==> src/rtl/alu_control_seq.sv <==
// alu_control_seq
// Decodes the instruction funct field into a single registered op code shared by
// the ALU, shifter, divider/multiplier and result mux. DIVU/MULTU are run through
// a counter FSM. When they finish, a one-cycle HiLo write is issued. Codes that are
// not supported are flagged with a one-cycle illegal pulse.
//
// state   | meaning
// --------+-------------------------------------------------------------
// S_IDLE  | ready; a valid funct is accepted on every edge
// S_RUN   | divider/multiplier busy; cnt counts 0..N-1
// S_WRITE | one cycle: HiLo write enable, done, op_sel = 6'b111111
module alu_control_seq #(
    parameter int DIV_CYCLES = 32,
    parameter int MUL_CYCLES = 32,
    parameter int CNT_W      = 6
) (
    input  logic       clk,
    input  logic       reset,
    input  logic [5:0] funct,
    input  logic       funct_valid,
    output logic [5:0] op_sel,
    output logic       div_start,
    output logic       mul_start,
    output logic       hilo_we,
    output logic       busy,
    output logic       done,
    output logic       illegal
);

    localparam logic [5:0] F_AND   = 6'd36;
    localparam logic [5:0] F_OR    = 6'd37;
    localparam logic [5:0] F_ADD   = 6'd32;
    localparam logic [5:0] F_SUB   = 6'd34;
    localparam logic [5:0] F_SLT   = 6'd42;
    localparam logic [5:0] F_SRL   = 6'd2;
    localparam logic [5:0] F_MFHI  = 6'd16;
    localparam logic [5:0] F_MFLO  = 6'd18;
    localparam logic [5:0] F_DIVU  = 6'd27;
    localparam logic [5:0] F_MULTU = 6'd25;
    localparam logic [5:0] OP_HILO = 6'b111111;
    localparam logic [5:0] OP_NONE = 6'b000000;

    // Last count value of RUN for each unit; RUN exits on the edge where cnt hits it.
    localparam logic [CNT_W-1:0] DIV_LAST = CNT_W'(DIV_CYCLES - 1);
    localparam logic [CNT_W-1:0] MUL_LAST = CNT_W'(MUL_CYCLES - 1);

    typedef enum logic [1:0] {
        S_IDLE  = 2'd0,
        S_RUN   = 2'd1,
        S_WRITE = 2'd2
    } state_t;

    state_t           state, state_nxt;
    logic [CNT_W-1:0] cnt, cnt_nxt;
    logic [CNT_W-1:0] last, last_nxt;
    logic [5:0]       op_nxt;
    logic             div_start_nxt;
    logic             mul_start_nxt;
    logic             hilo_we_nxt;
    logic             done_nxt;
    logic             illegal_nxt;

    logic             is_single;
    logic             is_div;
    logic             is_mul;
    logic             accept;

    // Classify the presented funct code.
    always_comb begin
        is_single = 1'b0;
        is_div    = 1'b0;
        is_mul    = 1'b0;
        case (funct)
            F_AND, F_OR, F_ADD, F_SUB,
            F_SLT, F_SRL, F_MFHI, F_MFLO: is_single = 1'b1;
            F_DIVU:                       is_div    = 1'b1;
            F_MULTU:                      is_mul    = 1'b1;
            default:                      ;
        endcase
    end

    // funct is only sampled while idle; busy drops the request without queueing it.
    assign accept = (state == S_IDLE) && funct_valid;
    assign busy   = (state != S_IDLE);

    // Next-state, counter and registered-output logic.
    always_comb begin
        state_nxt     = state;
        cnt_nxt       = cnt;
        last_nxt      = last;
        op_nxt        = op_sel;
        div_start_nxt = 1'b0;
        mul_start_nxt = 1'b0;
        hilo_we_nxt   = 1'b0;
        done_nxt      = 1'b0;
        illegal_nxt   = 1'b0;
        case (state)
            S_IDLE: begin
                if (accept) begin
                    if (is_div) begin
                        state_nxt     = S_RUN;
                        cnt_nxt       = '0;
                        last_nxt      = DIV_LAST;
                        op_nxt        = funct;
                        div_start_nxt = 1'b1;
                    end else if (is_mul) begin
                        state_nxt     = S_RUN;
                        cnt_nxt       = '0;
                        last_nxt      = MUL_LAST;
                        op_nxt        = funct;
                        mul_start_nxt = 1'b1;
                    end else if (is_single) begin
                        op_nxt   = funct;
                        done_nxt = 1'b1;
                    end else begin
                        op_nxt      = OP_NONE;
                        illegal_nxt = 1'b1;
                        done_nxt    = 1'b1;
                    end
                end
            end
            S_RUN: begin
                // Hold the counter on the exit edge so it can never wrap.
                if (cnt == last) begin
                    state_nxt   = S_WRITE;
                    op_nxt      = OP_HILO;
                    hilo_we_nxt = 1'b1;
                    done_nxt    = 1'b1;
                end else begin
                    cnt_nxt = cnt + CNT_W'(1);
                end
            end
            S_WRITE: begin
                state_nxt = S_IDLE;
                op_nxt    = OP_NONE;
                cnt_nxt   = '0;
            end
            default: begin
                state_nxt = S_IDLE;
                op_nxt    = OP_NONE;
                cnt_nxt   = '0;
            end
        endcase
    end

    // State, counter and output registers; reset drops any instruction in flight silently.
    always_ff @(posedge clk) begin
        if (reset) begin
            state     <= S_IDLE;
            cnt       <= '0;
            last      <= '0;
            op_sel    <= OP_NONE;
            div_start <= 1'b0;
            mul_start <= 1'b0;
            hilo_we   <= 1'b0;
            done      <= 1'b0;
            illegal   <= 1'b0;
        end else begin
            state     <= state_nxt;
            cnt       <= cnt_nxt;
            last      <= last_nxt;
            op_sel    <= op_nxt;
            div_start <= div_start_nxt;
            mul_start <= mul_start_nxt;
            hilo_we   <= hilo_we_nxt;
            done      <= done_nxt;
            illegal   <= illegal_nxt;
        end
    end

endmodule

==> config.mk <==
export PLATFORM = asap7
export DESIGN_NAME = alu_control_seq
export DESIGN_NICKNAME = d
export VERILOG_FILES = /design/src/rtl/alu_control_seq.sv
export SDC_FILE = /design/constraint.sdc
export NUM_CORES = 1
export LEC_CHECK = 0
export BUFFER_PORTS_ARGS = -buffer_cell BUFx2_ASAP7_75t_R
export CORE_MARGIN = 0.5
export CORE_UTILIZATION = 50
export CORNER = BC
export CTS_CLUSTER_SIZE = 20
export DETAILED_ROUTE_END_ITERATION = 8
export PLACE_DENSITY_LB_ADDON = 0.3
export SLEW_MARGIN = 10
export SYNTH_ARGS = -nofsm -noshare
export SYNTH_HDL_FRONTEND = slang
export SYNTH_SLANG_ARGS = --single-unit
export TNS_END_PERCENT = 100
==> constraint.sdc <==
# times in ps, capacitances in fF
create_clock -name clk -period 190 [get_ports clk]
set_input_delay 38 -clock clk [delete_from_list [all_inputs] [get_ports clk]]
set_output_delay 38 -clock clk [all_outputs]
set_load 1 [all_outputs]
==> asap7_excerpts/config.mk <==
# Some lines of asap7/config.mk
# A value set with ?= is a default, which the design's own settings replace.
export DONT_USE_CELLS          = *x1p*_ASAP7* *xp*_ASAP7*
export DONT_USE_CELLS          += SDF* ICG*
export PLACE_DENSITY ?= 0.60
export MIN_ROUTING_LAYER       ?= M2
export MIN_CLK_ROUTING_LAYER   ?= M4
export MAX_ROUTING_LAYER       ?= M7
==> asap7_excerpts/tech.lef <==
# Some lines of asap7/lef/asap7_tech_1x_201209.lef
LAYER M2
  TYPE ROUTING ;
  DIRECTION HORIZONTAL ;
  WIDTH 0.018 ;
  PITCH 0.045 0.036 ;
END M2
LAYER M3
  TYPE ROUTING ;
  DIRECTION VERTICAL ;
  PITCH 0.036 ;
  WIDTH 0.018 ;
END M3
LAYER M4
  TYPE ROUTING ;
  DIRECTION HORIZONTAL ;
  PITCH 0.048 ;
  WIDTH 0.024 ;
END M4
LAYER M5
  TYPE ROUTING ;
  DIRECTION VERTICAL ;
  PITCH 0.048 ;
  WIDTH 0.024 ;
END M5
LAYER M6
  TYPE ROUTING ;
  DIRECTION HORIZONTAL ;
  PITCH 0.064 ;
  WIDTH 0.032 ;
END M6
LAYER M7
  TYPE ROUTING ;
  DIRECTION VERTICAL ;
  PITCH 0.064 ;
  WIDTH 0.032 ;
  TYPE ROUTING ;
  DIRECTION VERTICAL ;
END M7
# Some lines of asap7/lef/asap7sc7p5t_28_R_1x_220121a.lef
SITE asap7sc7p5t
  CLASS CORE ;
  SIZE 0.054 BY 0.270 ;
END asap7sc7p5t
==> asap7_excerpts/setRC.tcl <==
# Some lines of asap7/setRC.tcl
# Resistance in kohm and capacitance in fF, per um of wire. Final timing uses extracted values instead.
set_layer_rc -layer M2 -resistance 4.62311E-02 -capacitance 1.84542E-01
set_layer_rc -layer M3 -resistance 3.63251E-02 -capacitance 1.53955E-01
set_layer_rc -layer M4 -resistance 2.03083E-02 -capacitance 1.89434E-01
set_layer_rc -layer M5 -resistance 1.93005E-02 -capacitance 1.71593E-01
set_layer_rc -layer M6 -resistance 1.18619E-02 -capacitance 1.76146E-01
set_layer_rc -layer M7 -resistance 1.25311E-02 -capacitance 1.47030E-01
set_wire_rc -signal -resistance 3.23151E-02 -capacitance 1.73323E-01
set_wire_rc -clock -resistance 5.13971E-02 -capacitance 1.44549E-01
==> asap7_excerpts/cells.lib <==
/* Parts of the Liberty data used for synthesis and timing (excerpt, values as in the source). It
   holds, for a selection of cell families, the type with the most total area after synthesis. Some
   cells of the worst setup path after layout are included. Some of that path's arcs have their
   delay table, with only the index points near the path's slews and loads. Of an arc's conditions,
   only those that set its delay on the path are kept. Units and nominal conditions, the same in
   each file, are given once. Everything else is left out. */
/* asap7/lib/NLDM/asap7sc7p5t_AO_RVT_FF_nldm_211120.lib.gz */
library (asap7sc7p5t_AO_RVT_FF_nldm_211120) {
  delay_model : table_lookup;
  capacitive_load_unit (1,ff);
  leakage_power_unit : "1pW";
  time_unit : "1ps";
  voltage_unit : "1V";
  nom_temperature : 0;
  nom_voltage : 0.77;
  operating_conditions (PVT_0P77V_0C) {
    process : 1;
    temperature : 0;
    voltage : 0.77;
  }
  lu_table_template (delay_template_7x7_x1) {
    variable_1 : input_net_transition;
    variable_2 : total_output_net_capacitance;
  }
  cell (AO21x2_ASAP7_75t_R) {
    area : 0.10206;
    pin (Y) {
      direction : output;
      function : "(A1 * A2) + (B)";
      timing () {
        related_pin : "A1";
        timing_sense : positive_unate;
        timing_type : combinational;
        cell_fall (delay_template_7x7_x1) {
          index_1 ("10, 20, 40");
          index_2 ("2.88, 5.76");
          values ( \
            "21.3542, 25.482", \
            "24.496, 28.6071", \
            "29.7824, 33.9619" \
          );
        }
      }
    }
    pin (A1) {
      direction : input;
      capacitance : 0.619635;
      rise_capacitance : 0.619635;
      fall_capacitance : 0.612907;
    }
    pin (A2) {
      direction : input;
      capacitance : 0.635558;
      rise_capacitance : 0.635482;
      fall_capacitance : 0.635558;
    }
    pin (B) {
      direction : input;
      capacitance : 0.635811;
      rise_capacitance : 0.628616;
      fall_capacitance : 0.635811;
    }
  }
  cell (AO221x1_ASAP7_75t_R) {
    area : 0.1458;
    pin (Y) {
      direction : output;
      function : "(A1 * A2) + (B1 * B2) + (C)";
      timing () {
        related_pin : "A1";
        timing_sense : positive_unate;
        timing_type : combinational;
        when : "(A2 * B1 * !B2 * !C)";
        cell_fall (delay_template_7x7_x1) {
          index_1 ("10, 20");
          index_2 ("0.72, 1.44");
          values ( \
            "21.4212, 23.9677", \
            "23.1006, 25.6388" \
          );
        }
      }
    }
    pin (A1) {
      direction : input;
      capacitance : 0.524398;
      rise_capacitance : 0.51688;
      fall_capacitance : 0.524398;
    }
    pin (A2) {
      direction : input;
      capacitance : 0.490212;
      rise_capacitance : 0.487368;
      fall_capacitance : 0.490212;
    }
    pin (B1) {
      direction : input;
      capacitance : 0.570435;
      rise_capacitance : 0.570421;
      fall_capacitance : 0.570435;
    }
    pin (B2) {
      direction : input;
      capacitance : 0.537586;
      rise_capacitance : 0.537586;
      fall_capacitance : 0.532511;
    }
    pin (C) {
      direction : input;
      capacitance : 0.534412;
      rise_capacitance : 0.526688;
      fall_capacitance : 0.534412;
    }
  }
  cell (AOI21x1_ASAP7_75t_R) {
    area : 0.11664;
    pin (Y) {
      direction : output;
      function : "(!A1 * !B) + (!A2 * !B)";
      timing () {
        related_pin : "A2";
        timing_sense : negative_unate;
        timing_type : combinational;
        cell_rise (delay_template_7x7_x1) {
          index_1 ("10, 20");
          index_2 ("0.36, 0.72");
          values ( \
            "7.76555, 8.77546", \
            "9.39493, 10.5845" \
          );
        }
      }
    }
    pin (A1) {
      direction : input;
      capacitance : 1.23979;
      rise_capacitance : 1.22328;
      fall_capacitance : 1.23979;
    }
    pin (A2) {
      direction : input;
      capacitance : 1.08977;
      rise_capacitance : 1.08884;
      fall_capacitance : 1.08977;
    }
    pin (B) {
      direction : input;
      capacitance : 1.24162;
      rise_capacitance : 1.24162;
      fall_capacitance : 1.23913;
    }
  }
}
/* asap7/lib/NLDM/asap7sc7p5t_INVBUF_RVT_FF_nldm_220122.lib.gz */
library (asap7sc7p5t_INVBUF_RVT_FF_nldm_211120) {
  cell (INVx1_ASAP7_75t_R) {
    area : 0.04374;
    leakage_power () {
      value : 32.6162;
    }
    pin (Y) {
      direction : output;
      function : "!A";
    }
    pin (A) {
      direction : input;
      capacitance : 0.683716;
      rise_capacitance : 0.683678;
      fall_capacitance : 0.683716;
    }
  }
}
/* asap7/lib/NLDM/asap7sc7p5t_OA_RVT_FF_nldm_211120.lib.gz */
library (asap7sc7p5t_OA_RVT_FF_nldm_211120) {
  cell (OA21x2_ASAP7_75t_R) {
    area : 0.10206;
    leakage_power () {
      value : 118.393;
    }
    pin (Y) {
      direction : output;
      function : "(A1 * B) + (A2 * B)";
    }
    pin (A1) {
      direction : input;
      capacitance : 0.618357;
      rise_capacitance : 0.61012;
      fall_capacitance : 0.618357;
    }
    pin (A2) {
      direction : input;
      capacitance : 0.64849;
      rise_capacitance : 0.64849;
      fall_capacitance : 0.648421;
    }
    pin (B) {
      direction : input;
      capacitance : 0.636321;
      rise_capacitance : 0.636321;
      fall_capacitance : 0.629252;
    }
  }
}
/* asap7/lib/NLDM/asap7sc7p5t_SIMPLE_RVT_FF_nldm_211120.lib.gz */
library (asap7sc7p5t_SIMPLE_RVT_FF_nldm_250407) {
  lu_table_template (delay_template_7x7) {
    variable_1 : input_net_transition;
    variable_2 : total_output_net_capacitance;
  }
  cell (NOR2x1_ASAP7_75t_R) {
    area : 0.08748;
    cell_leakage_power : 45.8729;
    leakage_power () {
      value : 45.8729;
    }
    pin (Y) {
      direction : output;
      function : "(!A * !B)";
    }
    pin (A) {
      direction : input;
      capacitance : 1.08944;
      rise_capacitance : 1.05275;
      fall_capacitance : 1.08944;
    }
    pin (B) {
      direction : input;
      capacitance : 1.10419;
      rise_capacitance : 1.10419;
      fall_capacitance : 1.10223;
    }
  }
  cell (OR4x1_ASAP7_75t_R) {
    area : 0.10206;
    pin (Y) {
      direction : output;
      function : "(A) + (B) + (C) + (D)";
      timing () {
        related_pin : "D";
        timing_sense : positive_unate;
        timing_type : combinational;
        cell_fall (delay_template_7x7) {
          index_1 ("10, 20");
          index_2 ("0.72, 1.44, 2.88, 5.76");
          values ( \
            "26.2724, 29.148, 33.85, 41.7729", \
            "27.7786, 30.6621, 35.3639, 43.2724" \
          );
        }
      }
    }
    pin (A) {
      direction : input;
      capacitance : 0.65693;
      rise_capacitance : 0.65693;
      fall_capacitance : 0.65538;
    }
    pin (B) {
      direction : input;
      capacitance : 0.613645;
      rise_capacitance : 0.602144;
      fall_capacitance : 0.613645;
    }
    pin (C) {
      direction : input;
      capacitance : 0.612334;
      rise_capacitance : 0.599666;
      fall_capacitance : 0.612334;
    }
    pin (D) {
      direction : input;
      capacitance : 0.630443;
      rise_capacitance : 0.61667;
      fall_capacitance : 0.630443;
    }
  }
  cell (OR4x2_ASAP7_75t_R) {
    area : 0.11664;
    pin (Y) {
      direction : output;
      function : "(A) + (B) + (C) + (D)";
      timing () {
        related_pin : "A";
        timing_sense : positive_unate;
        timing_type : combinational;
        cell_fall (delay_template_7x7) {
          index_1 ("10, 20, 40");
          index_2 ("1.44, 2.88, 5.76, 11.52");
          values ( \
            "28.9466, 32.2239, 37.4677, 46.0599", \
            "31.5545, 34.8224, 40.0703, 48.6542", \
            "37.1811, 40.4556, 45.665, 54.2559" \
          );
        }
      }
    }
    pin (A) {
      direction : input;
      capacitance : 0.656953;
      rise_capacitance : 0.656953;
      fall_capacitance : 0.655805;
    }
    pin (B) {
      direction : input;
      capacitance : 0.61397;
      rise_capacitance : 0.602273;
      fall_capacitance : 0.61397;
    }
    pin (C) {
      direction : input;
      capacitance : 0.611683;
      rise_capacitance : 0.599487;
      fall_capacitance : 0.611683;
    }
    pin (D) {
      direction : input;
      capacitance : 0.629715;
      rise_capacitance : 0.616013;
      fall_capacitance : 0.629715;
    }
  }
}
/* asap7/lib/NLDM/asap7sc7p5t_SEQ_RVT_FF_nldm_220123.lib */
library (asap7sc7p5t_SEQ_RVT_FF_nldm_220123) {
  lu_table_template (delay_template_7x7) {
    variable_1 : input_net_transition;
    variable_2 : total_output_net_capacitance;
  }
  cell (DFFHQNx1_ASAP7_75t_R) {
    area : 0.2916;
    leakage_power () {
      value : 150.698;
    }
    pin (QN) {
      direction : output;
      function : "IQN";
      timing () {
        related_pin : "CLK";
        timing_sense : non_unate;
        timing_type : rising_edge;
        cell_fall (delay_template_7x7) {
          index_1 ("20, 40");
          index_2 ("1.44, 2.88");
          values ( \
            "40.0331, 45.8049", \
            "43.9543, 49.7248" \
          );
        }
      }
    }
    pin (CLK) {
      direction : input;
      capacitance : 0.52201;
      rise_capacitance : 0.517449;
      fall_capacitance : 0.52201;
    }
    pin (D) {
      direction : input;
      capacitance : 0.62135;
      rise_capacitance : 0.62135;
      fall_capacitance : 0.619256;
    }
    ff (IQN,IQNN) {
      clocked_on : "CLK";
      next_state : "!D";
    }
  }
}
After elaboration in Yosys (flattened, before gate mapping):

Cells that the tools add are included.
Widths: inputs -> output; s select.

* bits of input ports: 9
* output and inout bits: 12
* word-level logic and storage cells: 71
* register bits after elaboration: 25

* add/subtract/negate cells: 1
* equality and inequality tests: 16
* muxes and demuxes: 29
* bitwise gates (word level): 3
* reduce and logical (&&, ||, !) cells: 13

Operators with widths (count)
* $mux 6: 11
* $eq 6x6->1 const B: 5
* $eq 6x5->1 const B: 4
* $pmux 6 s2: 2
* $mux 1: 10
* $reduce_and 3->1: 3
* $mux 2: 4
* $reduce_or 8->1: 1
* $add 6x1->6 const B: 1
* $eq 6x2->1 const B: 1
* $eq 6x6->1: 1
* $ne 2x2->1 const B: 3
* $reduce_or 5->1: 1
* $pmux 2 s2: 1
* $reduce_bool 2->1: 2
* $reduce_or 4->1: 1
* $ne 3x3->1 const B: 1
* $not 1->1: 3
* $reduce_or 3->1: 1
* $eq 2x1->1 const B: 1
* $logic_not 2->1: 1
* $pmux 1 s2: 1
* $reduce_and 2->1: 1
* $reduce_or 2->1: 1
* $logic_and 1x1->1: 1

Logic depth before layout (Yosys ltp):

* depth in word-level cells: 8
* mapped depth: 6
* gate-level depth less buffers: 5

Worst setup path before layout:

No wires, ideal clock.

* path kind: register to register
* from: reg cnt[2]
* to: reg cnt[3]
* data required time: 174.7 ps
* stages on the path, launching flop included: 6
* period minus slack after synthesis: 197.2 ps
* path buffers: 0
* setup slack: -7.2 ps
* library setup time: 15.3 ps
* data arrival time: 181.9 ps
* cells stage by stage: DFFHQNx1 -> OR4x1 -> OR4x2 -> NAND3x1 -> AO32x1 -> AO32x2

* cells in the longest elaborated chain, start to end: 3
* elaborated cells on any way between the ends: 6
* classes of those cells: 1 x add/sub; 2 x eq/ne; 2 x mux; 1 x reduce/logical

Ends and longest elaborated chain
* start, declared: line 54 `logic [CNT_W-1:0] cnt, cnt_nxt;`
* start signal, assigned: line 160 `cnt <= cnt_nxt;`
* $add 6x1->6 or $eq 6x6->1 (tied branches): line 130, 124
* $mux 6 or $ne 2x2->1 (tied branches)
* $pmux 6 s2 or $reduce_and 3->1 (tied branches)

Parallel ways exist; a longest one is shown, timed or not. The select of a mux whose other input is x is not followed.
A chain may end at the register's enable or synchronous reset.

Final worst setup path:

* from: reg cnt[3]
* to: reg op_sel[4]

* cells in the longest elaborated chain, start to end: 3

Ends and longest elaborated chain
* $eq 6x6->1: line 124 `if (cnt == last) begin`
* $ne 2x2->1 (no source line)
* $reduce_and 2->1 (no source line)
* end signal, assigned: line 162 `op_sel <= op_nxt;`
* end, declared: line 21 `output logic [5:0] op_sel,`

No other way between the ends.

Cells and area after synthesis, for the excerpt's cell types:

Instances and area
* DFFHQNx1: count 20, area 5.832 µm²
* INVx1: count 25, area 1.094 µm²
* NOR2x1: count 11, area 0.962 µm²
* OA21x2: count 9, area 0.919 µm²
* AO221x1: count 2, area 0.292 µm²
* AOI21x1: count 2, area 0.233 µm²
* OR4x1: count 2, area 0.204 µm²
* OR4x2: count 1, area 0.117 µm²
* AO21x2: count 1, area 0.102 µm²
* other types (21): count 67, area 6.823 µm²
* total: count 140, area 16.577 µm²

Worst setup path after layout, arc by arc:

Extracted parasitics: loads include the wires, and delays are computed at the effective capacitance, not at the whole load.

* path kind: register to register
* launch clock arrival: 34.5 ps

Arcs
* DFFHQNx1: arc CLK -> QN, edges rise -> fall, wire delay to the input 0.0 ps, slew at the input 26.7 ps, output load 1.69 fF, cell delay 42.3 ps
* OR4x1: arc D -> Y, edges fall -> fall, wire delay to the input 0.1 ps, slew at the input 18.9 ps, output load 2.07 fF, cell delay 32.4 ps
* OR4x2: arc A -> Y, edges fall -> fall, wire delay to the input 0.3 ps, slew at the input 17.4 ps, output load 5.51 fF, cell delay 38.5 ps
* AO21x2: arc A1 -> Y, edges fall -> fall, wire delay to the input 0.9 ps, slew at the input 23.9 ps, output load 3.27 fF, cell delay 25.9 ps
* AO221x1: arc A1 -> Y, edges fall -> fall, wire delay to the input 0.3 ps, slew at the input 13.3 ps, output load 1.17 fF, cell delay 23.5 ps
* AOI21x1: arc A2 -> Y, edges fall -> rise, wire delay to the input 0.1 ps, slew at the input 11.6 ps, output load 0.67 fF, cell delay 8.9 ps

* data arrival time: 207.8 ps
* data required time: 215.8 ps
* setup slack: 8.0 ps

==> impl_metrics.json <==
{
  "final_layout_size_suffix_gt1_frac": 0.425,
  "rows": 21,
  "grt_use_total": 0.0871,
  "m4_length_microns": 28,
  "path_max_fanout": 4,
  "finClkSkew_ps": 2.42,
  "portBuffers": 20,
  "clk_latency_ps": 35,
  "status": "finished, final reports clean",
  "slew_headroom": 0.863,
  "cts_buffers": 3,
  "synth_common_cells": "INVx1, DFFHQNx1, NOR2x1",
  "cp_slowest_stage_delay_ps": 42,
  "cts_setup_buffers": 0,
  "grt_max_degree": 13,
  "grt_pass1_vias": 1222,
  "die_h_microns": 6.76,
  "crit_required_ps": 216,
  "hold_start": "funct[1]",
  "worst_slack_ps": 7.96,
  "synth_area_leaders": "DFFHQNx1, INVx1, NOR2x1, OA21x2, AND2x2",
  "cts_tree": "built",
  "rrSetupSlack_ps": 8,
  "drcViolationCount": 0,
  "cts_max_level": 1,
  "synth_comb_area_leader": "simple AND/OR/NAND/NOR gates",
  "synth_area_leader_cell": "DFFHQNx1",
  "leakage_nw": 13.8,
  "synth_flop_cell": "DFFHQNx1",
  "route.detailed.wl_per_inst_microns": 1.37,
  "die-area_sq_um": 45.7,
  "dr.pass1.iters": 3,
  "synth.net_count": 149,
  "powerDensity_mw_per_mm2": 13700,
  "insertedDiodeCount": 0,
  "cts-root-buf": "BUFx2",
  "vdd_ir_drop_max_uv": 9070,
  "pre_cts_ws_ps": -1.09,
  "syn_avg_cell_area_sq_um": 0.118,
  "die_x_microns": 6.76,
  "tns_ps": 0,
  "critPathLaunch": "cnt[3]",
  "synthSimpleGateAreaFrac": 0.331,
  "slowest_stage": "DFFHQNx1",
  "ys_ff_latch": 20,
  "wl_m3_microns": 142,
  "drv_slew": 0,
  "routedLengthm2_microns": 118,
  "core_sq_um": 32.1,
  "finalHoldViolations": 0,
  "global_route.overflow_total": 0,
  "clock_sinks": 20,
  "synthCells": 140,
  "dp.final_hpwl_microns": 239,
  "postRouteAntennaNets": 0,
  "nNetsFinal": 184,
  "synth_compound_area_frac": 0.221,
  "fin_crit_ps": 182,
  "yosysSeqAreaShare": 0.352,
  "rsz0062_at_grt": "no",
  "cp.arrival_ps": 208,
  "drtIter0Drc": 46,
  "ys_warn_count": 1,
  "synth-xor-area-share": 0.00967,
  "clk_path_buf_depth": 2,
  "gp_congestion": 0.536,
  "start_util": 0.516,
  "netlist_area_sq_um": 16.6,
  "viasPerCell": 6.13,
  "path_clk_slew_ps": 28,
  "hold_buffers": 0,
  "path_cells": "OR4x1, OR4x2, AO21x2, AO221x1, AOI21x1",
  "cts_resized": 0,
  "drv_cap": 0,
  "area_delta_synth_final_pct": 24.3,
  "startpoint_type": "flip-flop",
  "timing.rr.start": "cnt[3]",
  "synth_top_area_share": 0.352,
  "vias": 1325,
  "synthArstFlopShare": 0,
  "io_pins": 21,
  "fillCellCount": 156,
  "tightestPinTransition_ps": 43.7,
  "power.total_w": 0.000282,
  "fmax_mhz": 5490,
  "synth.distinct_cells": 30,
  "synth.most_common_cell": "INVx1",
  "finalCritPeriodShare": 0.958,
  "finalSetupViolCount": 0,
  "post-route-util": 0.641,
  "hp-class": "input port to flip-flop",
  "drt_wl_total_microns": 296,
  "endpoint_kind": "flip-flop",
  "worst-setup-path-type": "flip-flop to flip-flop",
  "synthAdderAreaFrac": 0.00792,
  "grt_pass1_wl_microns": 497
}
[metrics by stage]
step / std cells / instance area (sq um) / hold slack, ps
6_report: 216 / 20.6 / 19.8
5_1_grt: 216 / 20.6 / 18.1
4_1_cts: 216 / 20.6 / 19.4
3_5_place_dp: 212 / 20.3 / 45.9
3_3_place_gp: 212 / 20.3 / 45.6
2_1_floorplan: 140 / 16.7 / 41.0
[critical path: cells and delay by family (launching register included)]
kind             cells  cell delay, ps
AO/OA/AOI/OAI        3              58
flip-flops           1              42
AND/OR/NAND/NOR      2              71
[logic make-up after synthesis]
family,Yosys count
simple gates,57
compound gates,33
buf+inv,28
flops,20
xor+xnor,1
fa+ha+maj,1
[flip-flops by register name, summed over array words and instances, names as in the netlist]
signal / flops
cnt: 6
div_start: 1
done: 1
hilo_we: 1
illegal: 1
last: 1
mul_start: 1
op_sel: 6
state: 2
[power breakdown]
group	total [W]	switching (W)	internal, W	leakage [nW]
clock network	0.0000778	0.0000532	0.0000246	0.179
registers	0.000162	0.00000121	0.000161	3.28
logic	0.0000421	0.0000210	0.0000211	10.3
[area by class of cell]
cell class,count,area (sq um),share of cell area
Inverter,25,1.09,0.0531
Tap cell,42,1.22,0.0594
Clock inverter,1,0.0729,0.00354
Timing Repair Buffer,33,2.60,0.126
Clock buffer,3,0.219,0.0106
Multi-Input combinational cell,92,9.56,0.464
Sequential cell,20,5.83,0.283
[worst paths after layout]
path / end / cells past startpoint
setup / recovery: op_sel[4] / 5
hold / removal: div_start / 2
setup reg to reg: op_sel[4] / 5
hold reg to reg: op_sel[4] / 2
[layer usage]
| layer | vias to the layer above | part of all wire | track usage |
|---|---|---|---|
| M7 | - | 0 | 0 |
| M6 | 0 | 0 | 0 |
| M5 | 0 | 0.024 | 0.0198 |
| M4 | 17 | 0.095 | 0.0222 |
| M3 | 76 | 0.48 | 0.169 |
| M2 | 674 | 0.40 | 0.215 |
| M1 | 558 | - | - |
[layout by cell type (no fill, tap or decap), drive strengths merged]
cell,n
OR4,3
BUF,36
AOI21,2
OR5,2
AND5,2
INV,26
AO21,6
NOR2,11
AO221,2
NAND2,6
NOR3,1
AND2,10
AND4,2
AO22,1
OA21,9
DFFHQN,20
MAJ,1
OR3,5
XOR2,1
OA211,5
NAND3,2
AND3,10
OR2,3
AO32,8
No activity file was read; power rests on OpenSTA's default activity.
